===== config.mk =====
export PLATFORM = ihp-sg13g2
export DESIGN_NAME = usb_tx_bitenc
export DESIGN_NICKNAME = d
export VERILOG_FILES = /design/src/rtl/usb_tx_bitenc.sv
export SDC_FILE = /design/constraint.sdc
export NUM_CORES = 1
export LEC_CHECK = 0
export ABC_CLOCK_PERIOD_IN_PS = 1300
export BUFFER_PORTS_ARGS = -buffer_cell sg13g2_buf_1
export CAP_MARGIN = 20
export CORE_AREA = 17 17 80 83
export CTS_BUF_LIST = sg13g2_buf_4
export CTS_CLUSTER_DIAMETER = 80
export DETAILED_ROUTE_END_ITERATION = 7
export DIE_AREA = 0 0 97 100
export PLACE_DENSITY_LB_ADDON = 0.15
export RECOVER_POWER = 25
export SLEW_MARGIN = 20
export SYNTH_ARGS = -nofsm -noshare
export SYNTH_HDL_FRONTEND = slang
export SYNTH_SLANG_ARGS = --single-unit

===== constraint.sdc =====
create_clock -name clk -period 1.3 [get_ports clk]
set_input_delay 0.26 -clock clk [delete_from_list [all_inputs] [get_ports clk]]
set_output_delay 0.26 -clock clk [all_outputs]
set_load 0.01 [all_outputs]

===== src/rtl/usb_tx_bitenc.sv =====
// USB transmit bit encoder: SYNC insertion, bit stuffing and NRZI.
// Emits one registered line level per cycle to the line driver.
module usb_tx_bitenc (
  input  logic clk,
  input  logic rst,
  input  logic in_bit,
  input  logic in_valid,
  input  logic in_last,
  output logic in_ready,
  input  logic tx_ready,
  output logic data_bit,
  output logic data_start,
  output logic data_end,
  output logic busy,
  output logic underrun
);

  typedef enum logic [2:0] {
    IDLE,
    SYNC,
    DATA,
    STUFF,
    ABORT,
    DISCARD
  } state_t;

  state_t     state;
  state_t     state_nx;
  logic       lvl;
  logic       lvl_nx;
  logic [2:0] ones;
  logic [2:0] ones_nx;
  logic [2:0] cnt;
  logic [2:0] cnt_nx;
  logic       last_q;
  logic       last_nx;
  logic       bit_nx;
  logic       start_nx;
  logic       end_nx;
  logic       busy_nx;
  logic       urun_nx;

  always_ff @(posedge clk) begin
    if (rst) begin
      state      <= IDLE;
      lvl        <= 1'b1;
      ones       <= 3'd0;
      cnt        <= 3'd0;
      last_q     <= 1'b0;
      data_bit   <= 1'b1;
      data_start <= 1'b0;
      data_end   <= 1'b0;
      busy       <= 1'b0;
      underrun   <= 1'b0;
    end else begin
      state      <= state_nx;
      lvl        <= lvl_nx;
      ones       <= ones_nx;
      cnt        <= cnt_nx;
      last_q     <= last_nx;
      data_bit   <= bit_nx;
      data_start <= start_nx;
      data_end   <= end_nx;
      busy       <= busy_nx;
      underrun   <= urun_nx;
    end
  end

  always_comb begin
    state_nx = state;
    lvl_nx   = lvl;
    ones_nx  = ones;
    cnt_nx   = cnt;
    last_nx  = last_q;
    bit_nx   = 1'b1;
    start_nx = 1'b0;
    end_nx   = 1'b0;
    busy_nx  = busy;
    urun_nx  = 1'b0;
    in_ready = 1'b0;
    unique case (state)
      IDLE: begin
        busy_nx = 1'b0;
        if (in_valid && tx_ready) begin
          // first SYNC bit is a raw 0 toggling from J
          state_nx = SYNC;
          lvl_nx   = 1'b0;
          bit_nx   = 1'b0;
          start_nx = 1'b1;
          busy_nx  = 1'b1;
          ones_nx  = 3'd0;
          cnt_nx   = 3'd1;
          last_nx  = 1'b0;
        end
      end
      SYNC: begin
        if (cnt == 3'd7) begin
          bit_nx   = lvl;
          ones_nx  = 3'd1;
          state_nx = DATA;
        end else begin
          lvl_nx = ~lvl;
          bit_nx = ~lvl;
          cnt_nx = cnt + 3'd1;
        end
      end
      DATA: begin
        in_ready = 1'b1;
        if (in_valid) begin
          lvl_nx  = in_bit ? lvl : ~lvl;
          ones_nx = in_bit ? ones + 3'd1 : 3'd0;
          bit_nx  = in_bit ? lvl : ~lvl;
          if (in_bit && ones == 3'd5) begin
            state_nx = STUFF;
            last_nx  = in_last;
          end else if (in_last) begin
            end_nx   = 1'b1;
            state_nx = IDLE;
          end
        end else begin
          // starved mid-packet: close the line with a held bit
          bit_nx   = lvl;
          end_nx   = 1'b1;
          urun_nx  = 1'b1;
          last_nx  = 1'b0;
          state_nx = ABORT;
        end
      end
      STUFF: begin
        lvl_nx  = ~lvl;
        bit_nx  = ~lvl;
        ones_nx = 3'd0;
        if (last_q) begin
          end_nx   = 1'b1;
          state_nx = IDLE;
        end else begin
          state_nx = DATA;
        end
      end
      ABORT: begin
        busy_nx  = 1'b0;
        state_nx = last_q ? IDLE : DISCARD;
      end
      DISCARD: begin
        busy_nx  = 1'b0;
        in_ready = 1'b1;
        if (in_valid && in_last) begin
          state_nx = IDLE;
        end
      end
      default: begin
        state_nx = IDLE;
      end
    endcase
  end

endmodule


* Yosys cells after proc, flatten, opt, wreduce, memory -nomap -nowiden *
Cells that the tools add are included.

storage, ports and cells
  bits in registers = 16
  input port bits = 6

cells by class
  add/sub/neg operators = 2
  eq/ne operators = 14
  multiplexer cells = 35
  bitwise operators = 3
  reductions and logical operators = 17

operator list
  cell                   number
  $mux W3                12
  $pmux W3 S6            1
  $mux W1                14
  $eq A3 B3 Y1 const B   4
  $pmux W3 S4            1
  $ne A2 B2 Y1 const B   5
  $pmux W1 S4            2
  $reduce_and A4 Y1      2
  $reduce_or A2 Y1       4
  $add A3 B1 Y3 const B  2
  $eq A3 B2 Y1 const B   2
  $pmux W1 S2            3
  $pmux W3 S2            1
  $reduce_and A3 Y1      2
  $reduce_bool A2 Y1     3
  $ne A4 B4 Y1 const B   1
  $reduce_bool A4 Y1     1
  $eq A3 B1 Y1 const B   1
  $logic_and A1 B1 Y1    3
  $logic_not A3 Y1       1
  $ne A3 B3 Y1 const B   1
  $not A1 Y1             3
  $mux W2                1
  $reduce_and A2 Y1      1

* Logic depth before layout (Yosys ltp) *
Gate-level depths: netlist of run 1.

  depth after elaboration = 5
  gate-level depth with buffers = 6
  mapped depth without buffers = 5

* Least setup slack after synthesis of run 1 *
No wires, ideal clock.

  kind = input port to flip-flop
  from = input tx_ready
  to = register ones[2]
  setup time = 117 ps
  data arrival time = 931 ps
  data required time = 1183 ps
  path slack = 252 ps
  stages on the path = 5
  path through = nand2_1 -> a221oi_1 -> nand4_1 -> xnor2_1 -> and2_1

between the ends
  longest elaborated chain between the ends = 3

RTL lines
  what                                RTL line  text
  from (decl)                         10        input logic tx_ready,
  $logic_and A1 B1 Y1                 84        if (in_valid && tx_ready) begin
  $ne A2 B2 Y1 (no source line)       n/a
  $reduce_and A4 Y1 (no source line)  n/a
  to (signal assigned)                58        ones <= ones_nx;
  to (decl)                           31        logic [2:0] ones;

No other way between the ends.
A chain may end at the register's enable or synchronous reset.

* Worst setup path in the final report of run 1 *
  from = register state[0]
  to = output in_ready

between the ends
  longest elaborated chain between the ends = 3
  elaborated cells on any way between the ends = 4
  classes of those cells = 2 x eq/ne; 1 x mux; 1 x reduce/logical

RTL lines
  what                                                 RTL line  text
  from (decl)                                          27        state_t state;
  from (signal assigned)                               56        state <= state_nx;
  $eq A3 B3 Y1 / $eq A3 B2 Y1 (equally long branches)  81        unique case (state)
  $reduce_or A2 Y1 (no source line) (*)                n/a
  $mux W1 (*)                                          81
  to (decl)                                            9         output logic in_ready,

Every way passes the cells marked *; elsewhere a longest branch is shown, timed or not.

==> run_results.csv, run 1 <==
group,metric,value,unit
final_layout,regArea,786,sq um
detailed_routing,drc,0,
synthesis,yosys-top-cells-area,"dfrbpq_1 45%, a21oi_1 5.7%, o21ai_1 5.2%",
sta,fmax,817,MHz
hold_path,hp-class,"reg -> reg",
floorplanning,initial_core_util,46.4,%
final_layout,multiInputGateArea,871,sq um
clock_network,clk_latency,0.18,ns
global_routing,grtUsageTotal,4.98,%
detailed_routing,dr_wl_metal4,72,microns
synthesis,synth_area_leader_cell,"dfrbpq_1",
final_layout,design_area,2030,sq um
placed_design,place_area,1950,sq um
worst_setup_path,ff2ff_path_depth,5,
final_layout,final_core_util,53.7,%
worst_setup_path,path_class,"reg -> out",
clock_network,cts.sinks,16,
synthesis,yosysUniqueCellTypes,26,
clock_network,hold_buffers,0,
synthesis,synth_area,1750,sq um
final_layout,nNetsFinal,162,
synthesis,yosys.area_share.simple,30.8,%
sta,fin_crit_sh,94.1,%
sta,fin_skew,0.00308,ns
flow_run,drv_cap,0,
sta,drv_fanout,0,
clock_network,cts_setup_buffers,0,
synthesis,ys_seq_area_share,44.8,%
sta,rsz0062_at_grt,"no",
global_routing,overflow,0,
synthesis,synth_top_area_share,44.8,%
clock_network,htreeDepth,2,
detailed_routing,num_vias,896,
final_layout,fin_cells,154,
clock_network,clkSlewWorstSetupHoldPaths,0.04,ns
floorplanning,die-height,100,microns
sta,setup_viol,0,
synthesis,yosys.area_share.xor_xnor,1.66,%
detailed_routing,wire_per_inst,19.3,microns
power,ir_drop,0.00400,V
clock_network,cts_max_path_buffers,2,
worst_setup_path,worst-path-max-fanout,7,
synthesis,synthCells,120,
synthesis,synth_top_flop_cell,"dfrbpq_1",
global_routing,grt_antenna_before_repair,0,
floorplanning,ios,12,
final_layout,num-fill-cells,220,
clock_network,cts_buffers,5,
detailed_routing,wl_metal3,1.25,mm
worst_setup_path,startpoint_type,"register",
worst_setup_path,endpoint_kind,"primary output",
synthesis,synth_common_cells,"16 x dfrbpq_1, 11 x a21oi_1, 11 x nor2_1, 10 x o21ai_1, 9 x nand2b_1",
floorplanning,num_rows,16,
detailed_routing,drtAntennaViolNets,0,
worst_setup_path,worstPathRequired,1.04,ns
final_layout,drive_gt1_share,6.49,%
detailed_routing,dr.pass1.iters,4,
synthesis,yosys_warnings,1,
floorplanning,die_area,9700,sq um
floorplanning,die_w,97,microns
global_routing,grt_pass1_vias,901,
floorplanning,coreArea,3770,sq um
clock_network,cts_tree,"built",
sta,tightest_slew,0.255,ns
synthesis,synth_compound_area_share,16.1,%
clock_network,root_buffer,"buf_4",
synthesis,synth_comb_area_leader,"simple AND/OR/NAND/NOR gates",
status,status,"completed",
hold_path,min_delay_path_depth,2,
synthesis,ys_ff_latch,16,
sta,slew_viol_final,0,
detailed_routing,wirelength,2.98,mm
final_layout,syn_to_final_growth,15.8,%
power,cellLeakagePower,0.116,uW
placed_design,port_buffers,11,
sta,setup_tns,0,ns
detailed_routing,avgViaCountPerCell,5.82,
final_layout,antenna_cells,0,
sta,slew_headroom,89.8,%
sta,period_needed,1.22,ns
detailed_routing,wl_metal2,1.65,mm
detailed_routing,drt_iter0_drc,44,
power,power.density,531,nW/um^2
synthesis,synth.most_common_cell,"dfrbpq_1",
floorplanning,tapCellCount,0,
sta,hold_viol_final,0,
synthesis,synth.area.mux_share,1.04,%
global_routing,grt_start_max_net_pins,9,
global_routing,grt_pass1_wl,5.12,mm
synthesis,postSynthAreaPerCell,14.6,sq um
placed_design,numPlacedInstances,149,
placed_design,gp_congestion,0.476,
placed_design,hpwlAfterDp,2.43,mm
worst_setup_path,critPathArrivalTime,0.96,ns
detailed_routing,highest_layer,"Metal4",
## layout make-up
class	instances	share of cell area [%]
sequential	16	38.8
clock buffer	5	3.58
multi-input combinational	91	43.0
timing repair buffer	19	7.07
inverter	7	1.88
tie	16	5.73
## worst max-delay path, stage by stage, from the launching register on
cell and delay, ns:
dfrbpq_1 0.24, buf_2 0.13, buf_1 0.12, nor2_2 0.09, a21o_1 0.11, buf_1 0.08
## placed cells by master, fill, tap and decap left out, drive strengths merged
| cell type | n |
|---|---|
| buf | 24 |
| tiehi | 16 |
| dfrbpq | 16 |
| a21oi | 11 |
| nor2 | 11 |
| o21ai | 10 |
| nand2b | 9 |
| nor2b | 7 |
| inv | 7 |
| nand2 | 7 |
| nand3 | 7 |
| a21o | 4 |
| and2 | 4 |
| nor3 | 4 |
| and3 | 3 |
| nor4 | 3 |
| nand4 | 2 |
| a221oi | 2 |
| xnor2 | 2 |
| or3 | 1 |
| nand3b | 1 |
| or2 | 1 |
| mux2 | 1 |
| a22oi | 1 |
## repair_timing
item,CTS,global route
endpoints found under the hold margin,0,0
endpoints found under the setup margin,1,1
gates resized for setup,1,3
## where the power goes
| part | total, uW | internal, uW | switching [uW] |
|---|---|---|---|
| clock | 245 | 141 | 105 |
| combinational | 125 | 51.3 | 73.6 |
| sequential | 707 | 693 | 14.2 |
## path summary, 6_finish.rpt
kind / from / end / slack [ns]
min reg2reg: cnt[2]$_SDFFE_PP0P_ / cnt[2]$_SDFFE_PP0P_ / 0.31
max reg2reg: cnt[0]$_SDFFE_PP0P_ / ones[2]$_SDFFE_PP0P_ / 0.18
min: cnt[2]$_SDFFE_PP0P_ / cnt[2]$_SDFFE_PP0P_ / 0.31
max: state[0]$_SDFFE_PP0P_ / in_ready / 0.08
## kinds of logic (layout without fill, tap and decap cells)
group,count (synthesis),count (layout)
AOI/OAI and AO/OA,28,28
buffers and inverters,12,31
muxes,1,1
DFF,16,16
and+or+nand+nor,60,60
xor gates and xnor gates,2,2
other,1,16
## through the flow
step	total power, uW	worst slack [ns]	hold slack, ns
3_5_place_dp	835	0.104	0.296
6_report	1080	0.0767	0.308
5_1_grt	1130	0.00528	0.325
2_1_floorplan	807	0.252	0.274
3_3_place_gp	833	0.139	0.299
4_1_cts	1080	0.0151	0.304
## metal layers
metal   vias to the layer above  GRT usage [%]
Metal5                        -              0
Metal4                        0              0
Metal3                       15           7.18
Metal2                      402           13.7
Metal1                      479              -
## flip-flops by register name, indices dropped and copies added, names as in the netlist
signal and cells:
busy 1, cnt 3, data_bit 1, data_end 1, data_start 1, last_q 1
lvl 1, ones 3, state 3, underrun 1
No activity file was read; power rests on OpenSTA's default activity.
==> run 2: changes to the inputs <==
--- a/config.mk
+++ b/config.mk
@@ -5,7 +5,7 @@
 export SDC_FILE = /design/constraint.sdc
 export NUM_CORES = 1
 export LEC_CHECK = 0
-export ABC_CLOCK_PERIOD_IN_PS = 1300
+export ABC_CLOCK_PERIOD_IN_PS = 1200
 export BUFFER_PORTS_ARGS = -buffer_cell sg13g2_buf_1
 export CAP_MARGIN = 20
 export CORE_AREA = 17 17 80 83
==> constraint.sdc (replaced) <==
create_clock -name clk -period 1.2 [get_ports clk]
set_input_delay 0.24 -clock clk [delete_from_list [all_inputs] [get_ports clk]]
set_output_delay 0.24 -clock clk [all_outputs]
set_load 0.01 [all_outputs]
==> run 2 against run 1 <==
Effect of this change:
- worst setup slack improved by 0.022 ns
- die area stayed put
- sequential power is 8.1% higher
- global-route usage up 0.11 points
- non-clock buffer count rose by 5
- via count grew 3.3%
- largest cell class unchanged
- first-iteration DRC count is 80% higher
==> run_results.csv, run 2 (synthesis results as in run 1) <==
group,metric,value,unit
sta,fmax,908,MHz
power,clkPwrFrac,23.7,%
floorplanning,die_w,97,microns
detailed_routing,drtAntennaViolNets,0,
floorplanning,num_rows,16,
power,p_int,961,uW
global_routing,grt_antenna_before_repair,0,
worst_setup_path,critPathSlowestCell,"dfrbpq_2",
final_layout,regArea,786,sq um
clock_network,htreeDepth,2,
floorplanning,initial_core_util,46.4,%
power,p_sw,229,uW
detailed_routing,drt_iter0_drc,79,
detailed_routing,dr_wl_metal4,152,microns
clock_network,clk_latency,0.19,ns
worst_setup_path,crit_path_max_incr_delay,0.21,ns
detailed_routing,avgViaCountPerCell,5.82,
clock_network,cts_max_path_buffers,2,
worst_setup_path,worstPathRequired,0.96,ns
floorplanning,coreArea,3770,sq um
status,status,"completed",
sta,hold_viol_final,0,
global_routing,grt_pass1_vias,902,
final_layout,nNetsFinal,167,
floorplanning,die-height,100,microns
global_routing,grt_pass1_wl,5.34,mm
clock_network,cts.sinks,16,
placed_design,gp_congestion,0.475,
floorplanning,ios,12,
worst_setup_path,startpoint_type,"register",
floorplanning,die_area,9700,sq um
final_layout,top_regs,"cnt x3, ones x3, state x3",
detailed_routing,wl_metal2,1.69,mm
clock_network,clkSlewWorstSetupHoldPaths,0.04,ns
final_layout,multiInputGateArea,871,sq um
detailed_routing,num_vias,926,
worst_setup_path,path_class,"reg -> out",
flow_run,drv_cap,0,
final_layout,most-common-layout-cells,"23 x buf_1, 16 x tiehi, 15 x dfrbpq_1, 11 x a21oi_1",
worst_setup_path,crit_start,"state[1]$_SDFFE_PP0P_",
sta,fin_skew,0.00795,ns
clock_network,cts_buffers,5,
sta,setup_tns,0,ns
detailed_routing,wirelength,3.19,mm
worst_setup_path,r2r-start,"cnt[0]$_SDFFE_PP0P_",
worst_setup_path,critPathArrivalTime,0.86,ns
power,cellLeakagePower,0.111,uW
hold_path,hp-start,"rst",
worst_setup_path,critPathTopFamily,"flip-flops",
sta,tightest_slew,0.207,ns
sta,drv_fanout,0,
worst_setup_path,endpoint_kind,"primary output",
clock_network,cts_tree,"built",
clock_network,root_buffer,"buf_4",
sta,slew_viol_final,0,
final_layout,syn_to_final_growth,17.6,%
final_layout,final_common_cell,"buf_1",
sta,period_needed,1.10,ns
detailed_routing,drc,0,
sta,hold-worst-slack,0.268,ns
final_layout,drive_gt1_share,5.03,%
power,combPwrFrac,12.1,%
floorplanning,tapCellCount,0,
global_routing,overflow,0,
final_layout,num-fill-cells,237,
sta,slew_headroom,91.8,%
power,power.density,578,nW/um^2
global_routing,grtUsageTotal,5.09,%
global_routing,grt_start_max_net_pins,8,
worst_setup_path,path_cells,"buf_2 > nand2b_1 > nor2_2 > a21o_1 > buf_1",
power,ir_drop,0.00727,V
clock_network,hold_buffers,0,
power,pwr-share-seq,64.2,%
detailed_routing,wl_metal3,1.35,mm
worst_setup_path,cp_num_buf_inv,2,
placed_design,port_buffers,11,
power,power.share.switching,19.2,%
sta,rsz0062_at_grt,"no",
detailed_routing,dr.pass1.iters,4,
final_layout,antenna_cells,0,
placed_design,hpwlAfterDp,2.47,mm
hold_path,hp-class,"in -> reg",
detailed_routing,wire_per_inst,20.0,microns
sta,fin_crit_sh,91.8,%
worst_setup_path,worst-path-max-fanout,5,
sta,setup_viol,0,
==> run 2: changes by cell type in the layout (fill, tap and decap cells not counted), sizes merged <==
cell	delta
buf	+5
==> run 2: metrics by stage <==
stage	total power [uW]	util [%]	instances	cell area, sq um	setup WS, ns
3_5_place_dp	910	52.3	153	1970	0.0506
2_1_floorplan	874	-	135	1860	0.172
4_1_cts	1200	54.3	158	2050	0.0175
3_3_place_gp	906	52.3	153	1970	0.0997
6_report	1190	54.6	159	2060	0.0985
5_1_grt	1250	54.6	159	2060	0.00911
==> run 2: power groups by stage <==
stage / combinational, uW / sequential [uW] / clock (uW)
after detailed placement: 139 / 771 / 0
final: 144 / 764 / 282
after floorplan: 106 / 768 / 0
after global placement: 135 / 771 / 0
after CTS: 141 / 764 / 292
after global routing: 161 / 766 / 320
==> run 2: area by class of cell <==
class	count	area share, %
Clock buffer	5	3.52
Inverter	7	1.85
Multi-Input combinational cell	91	42.3
Sequential cell	16	38.1
Tie cell	16	5.64
Timing Repair Buffer	24	8.55
==> run 2: final timing paths <==
kind / end / slack, ns / cells past startpoint
worst max register to register: ones[0]$_SDFFE_PP0P_ / 0.13 / 6
worst max-delay path: in_ready / 0.1 / 5
worst min register to register: cnt[2]$_SDFFE_PP0P_ / 0.30 / 2
worst min-delay path: last_q$_SDFFE_PP0P_ / 0.27 / 2
==> run 2: routing by layer <==
| layer | global-route usage (%) | up-vias | part of all wire, % |
|---|---|---|---|
| Metal2 | 13.6 | 401 | 53 |
| Metal4 | 0 | 0 | 4.8 |
| Metal1 | - | 492 | - |
| Metal3 | 7.67 | 33 | 42 |
| Metal5 | 0 | - | 0 |
==> run 2: repair_timing <==
item,4_1_cts,5_1_grt
setup buffers,0,1
setup endpoints to repair,1,1
pin swaps,0,1
gates resized for setup,2,1
==> run 2: worst register-to-register path, stage by stage (launching register included) <==
cell	delay [ns]
dfrbpq_1	0.24
nand3_1	0.13
a221oi_1	0.22
buf_1	0.13
nand2_1	0.07
nand2b_1	0.09
a21oi_1	0.07
==> run 3: changes to the inputs <==
--- a/config.mk
+++ b/config.mk
@@ -5,7 +5,7 @@
 export SDC_FILE = /design/constraint.sdc
 export NUM_CORES = 1
 export LEC_CHECK = 0
-export ABC_CLOCK_PERIOD_IN_PS = 1200
+export ABC_CLOCK_PERIOD_IN_PS = 1350
 export BUFFER_PORTS_ARGS = -buffer_cell sg13g2_buf_1
 export CAP_MARGIN = 20
 export CORE_AREA = 17 17 80 83
==> constraint.sdc (replaced) <==
create_clock -name clk -period 1.35 [get_ports clk]
set_input_delay 0.27 -clock clk [delete_from_list [all_inputs] [get_ports clk]]
set_output_delay 0.27 -clock clk [all_outputs]
set_load 0.01 [all_outputs]
==> run 3 against run 2 <==
Effect of this change:
- power shrank 13%
- die area did not move
- critical path depth unchanged
- core utilization is 1.0 points lower
- first-iteration DRC count up 16%
- cell count down 3.1%
==> run_results.csv, run 3 (synthesis results as in run 1) <==
group,metric,value,unit
power,ir_drop,0.00237,V
global_routing,grt_start_max_net_pins,9,
power,cellLeakagePower,0.115,uW
status,status,"completed",
sta,hold_viol_final,0,
sta,setup_viol,0,
detailed_routing,drt_iter0_drc,92,
floorplanning,num_rows,16,
worst_setup_path,path_class,"reg -> out",
global_routing,grtUsageTotal,4.93,%
global_routing,overflow,0,
final_layout,drive_gt1_share,4.55,%
clock_network,htreeDepth,2,
final_layout,num-fill-cells,226,
clock_network,cts.sinks,16,
flow_run,drv_cap,0,
clock_network,cts_setup_buffers,0,
floorplanning,initial_core_util,46.4,%
final_layout,top_regs,"cnt x3, ones x3, state x3",
sta,slew_headroom,89.3,%
worst_setup_path,startpoint_type,"register",
worst_setup_path,r2r-start,"state[0]$_SDFFE_PP0P_",
final_layout,nNetsFinal,162,
final_layout,most-common-layout-cells,"19 x buf_1, 16 x tiehi, 15 x dfrbpq_1, 11 x a21oi_1",
clock_network,hold_buffers,0,
power,power.density,513,nW/um^2
clock_network,cts_tree,"built",
sta,fin_crit_sh,88.8,%
power,p_total,1040,uW
placed_design,port_buffers,11,
global_routing,grt_pass1_wl,5.03,mm
floorplanning,die_area,9700,sq um
clock_network,clkSlewWorstSetupHoldPaths,0.04,ns
hold_path,hp-start,"cnt[2]$_SDFFE_PP0P_",
detailed_routing,wire_per_inst,18.9,microns
sta,fin_skew,0.00221,ns
detailed_routing,num_vias,890,
detailed_routing,avgViaCountPerCell,5.78,
sta,slew_viol_final,0,
sta,period_needed,1.20,ns
placed_design,hpwlAfterDp,2.30,mm
final_layout,final_common_cell,"buf_1",
floorplanning,die-height,100,microns
clock_network,cts_buffers,5,
sta,fmax,835,MHz
floorplanning,ios,12,
worst_setup_path,endpoint_kind,"primary output",
floorplanning,tapCellCount,0,
worst_setup_path,worstPathRequired,1.08,ns
final_layout,antenna_cells,0,
detailed_routing,dr.pass1.iters,4,
clock_network,clk_latency,0.18,ns
sta,rsz0062_at_grt,"no",
final_layout,syn_to_final_growth,15.4,%
floorplanning,die_w,97,microns
hold_path,hp-class,"reg -> reg",
floorplanning,coreArea,3770,sq um
detailed_routing,drtAntennaViolNets,0,
worst_setup_path,worst-path-max-fanout,8,
worst_setup_path,crit_start,"state[1]$_SDFFE_PP0P_",
sta,tightest_slew,0.268,ns
worst_setup_path,critPathArrivalTime,0.93,ns
sta,drv_fanout,0,
global_routing,grt_antenna_before_repair,0,
placed_design,gp_congestion,0.475,
clock_network,root_buffer,"buf_4",
detailed_routing,drc,0,
sta,setup_tns,0,ns
detailed_routing,wirelength,2.91,mm
clock_network,cts_max_path_buffers,2,
global_routing,grt_pass1_vias,867,
## run 3: metal layers
| layer | track usage (%) | part of all wire (%) | wire length (microns) |
|---|---|---|---|
| Metal5 | 0 | 0 | 0 |
| Metal2 | 13.6 | 51 | 1480 |
| Metal3 | 7.10 | 44 | 1290 |
| Metal4 | 0 | 4.7 | 136 |
## run 3: layout make-up
class                   count  area [sq um]  share of cell area [%]
clock buffers               5          72.6                    3.59
inverters                   7          38.1                    1.89
multi-input cells          91           871                    43.1
flip-flops and latches     16           786                    38.9
tie cells                  16           116                    5.75
repair buffers             19           138                    6.82
## run 3: stage by stage
step           setup WS [ns]  cells  util, %  hold slack, ns  cell area (sq um)
6_report               0.152    154     53.6           0.302               2020
5_1_grt               0.0491    154     53.6           0.328               2020
4_1_cts               0.0410    154     53.4           0.304               2020
3_5_place_dp           0.169    149     51.5           0.296               1940
3_3_place_gp           0.183    149     51.5           0.294               1940
2_1_floorplan          0.292    135        -           0.274               1860
## run 3: repair_timing
| item | CTS | global route |
|---|---|---|
| endpoints found under the hold margin | 0 | 0 |
| gates resized for setup | 0 | 2 |
| endpoints found under the setup margin | 0 | 1 |
## run 3: worst paths after layout
path	to	slack, ns	cells past startpoint
worst max-delay path	in_ready	0.15	5
worst min-delay path	cnt[2]$_SDFFE_PP0P_	0.30	2
worst max register to register	ones[1]$_SDFFE_PP0P_	0.22	6
worst min register to register	cnt[2]$_SDFFE_PP0P_	0.30	2
## run 3: worst max-delay path, stage by stage, from the launching register on
cell and delay [ns]:
dfrbpq_2 0.22, buf_1 0.13, nand2b_1 0.11, nor2_2 0.10, a21o_1 0.09, buf_1 0.09
## run 3: report_power, final
part / internal, uW / switching (uW) / total (uW)
Clock: 135 / 104 / 240
Sequential: 667 / 12.7 / 680
Combinational: 47.9 / 70.6 / 118
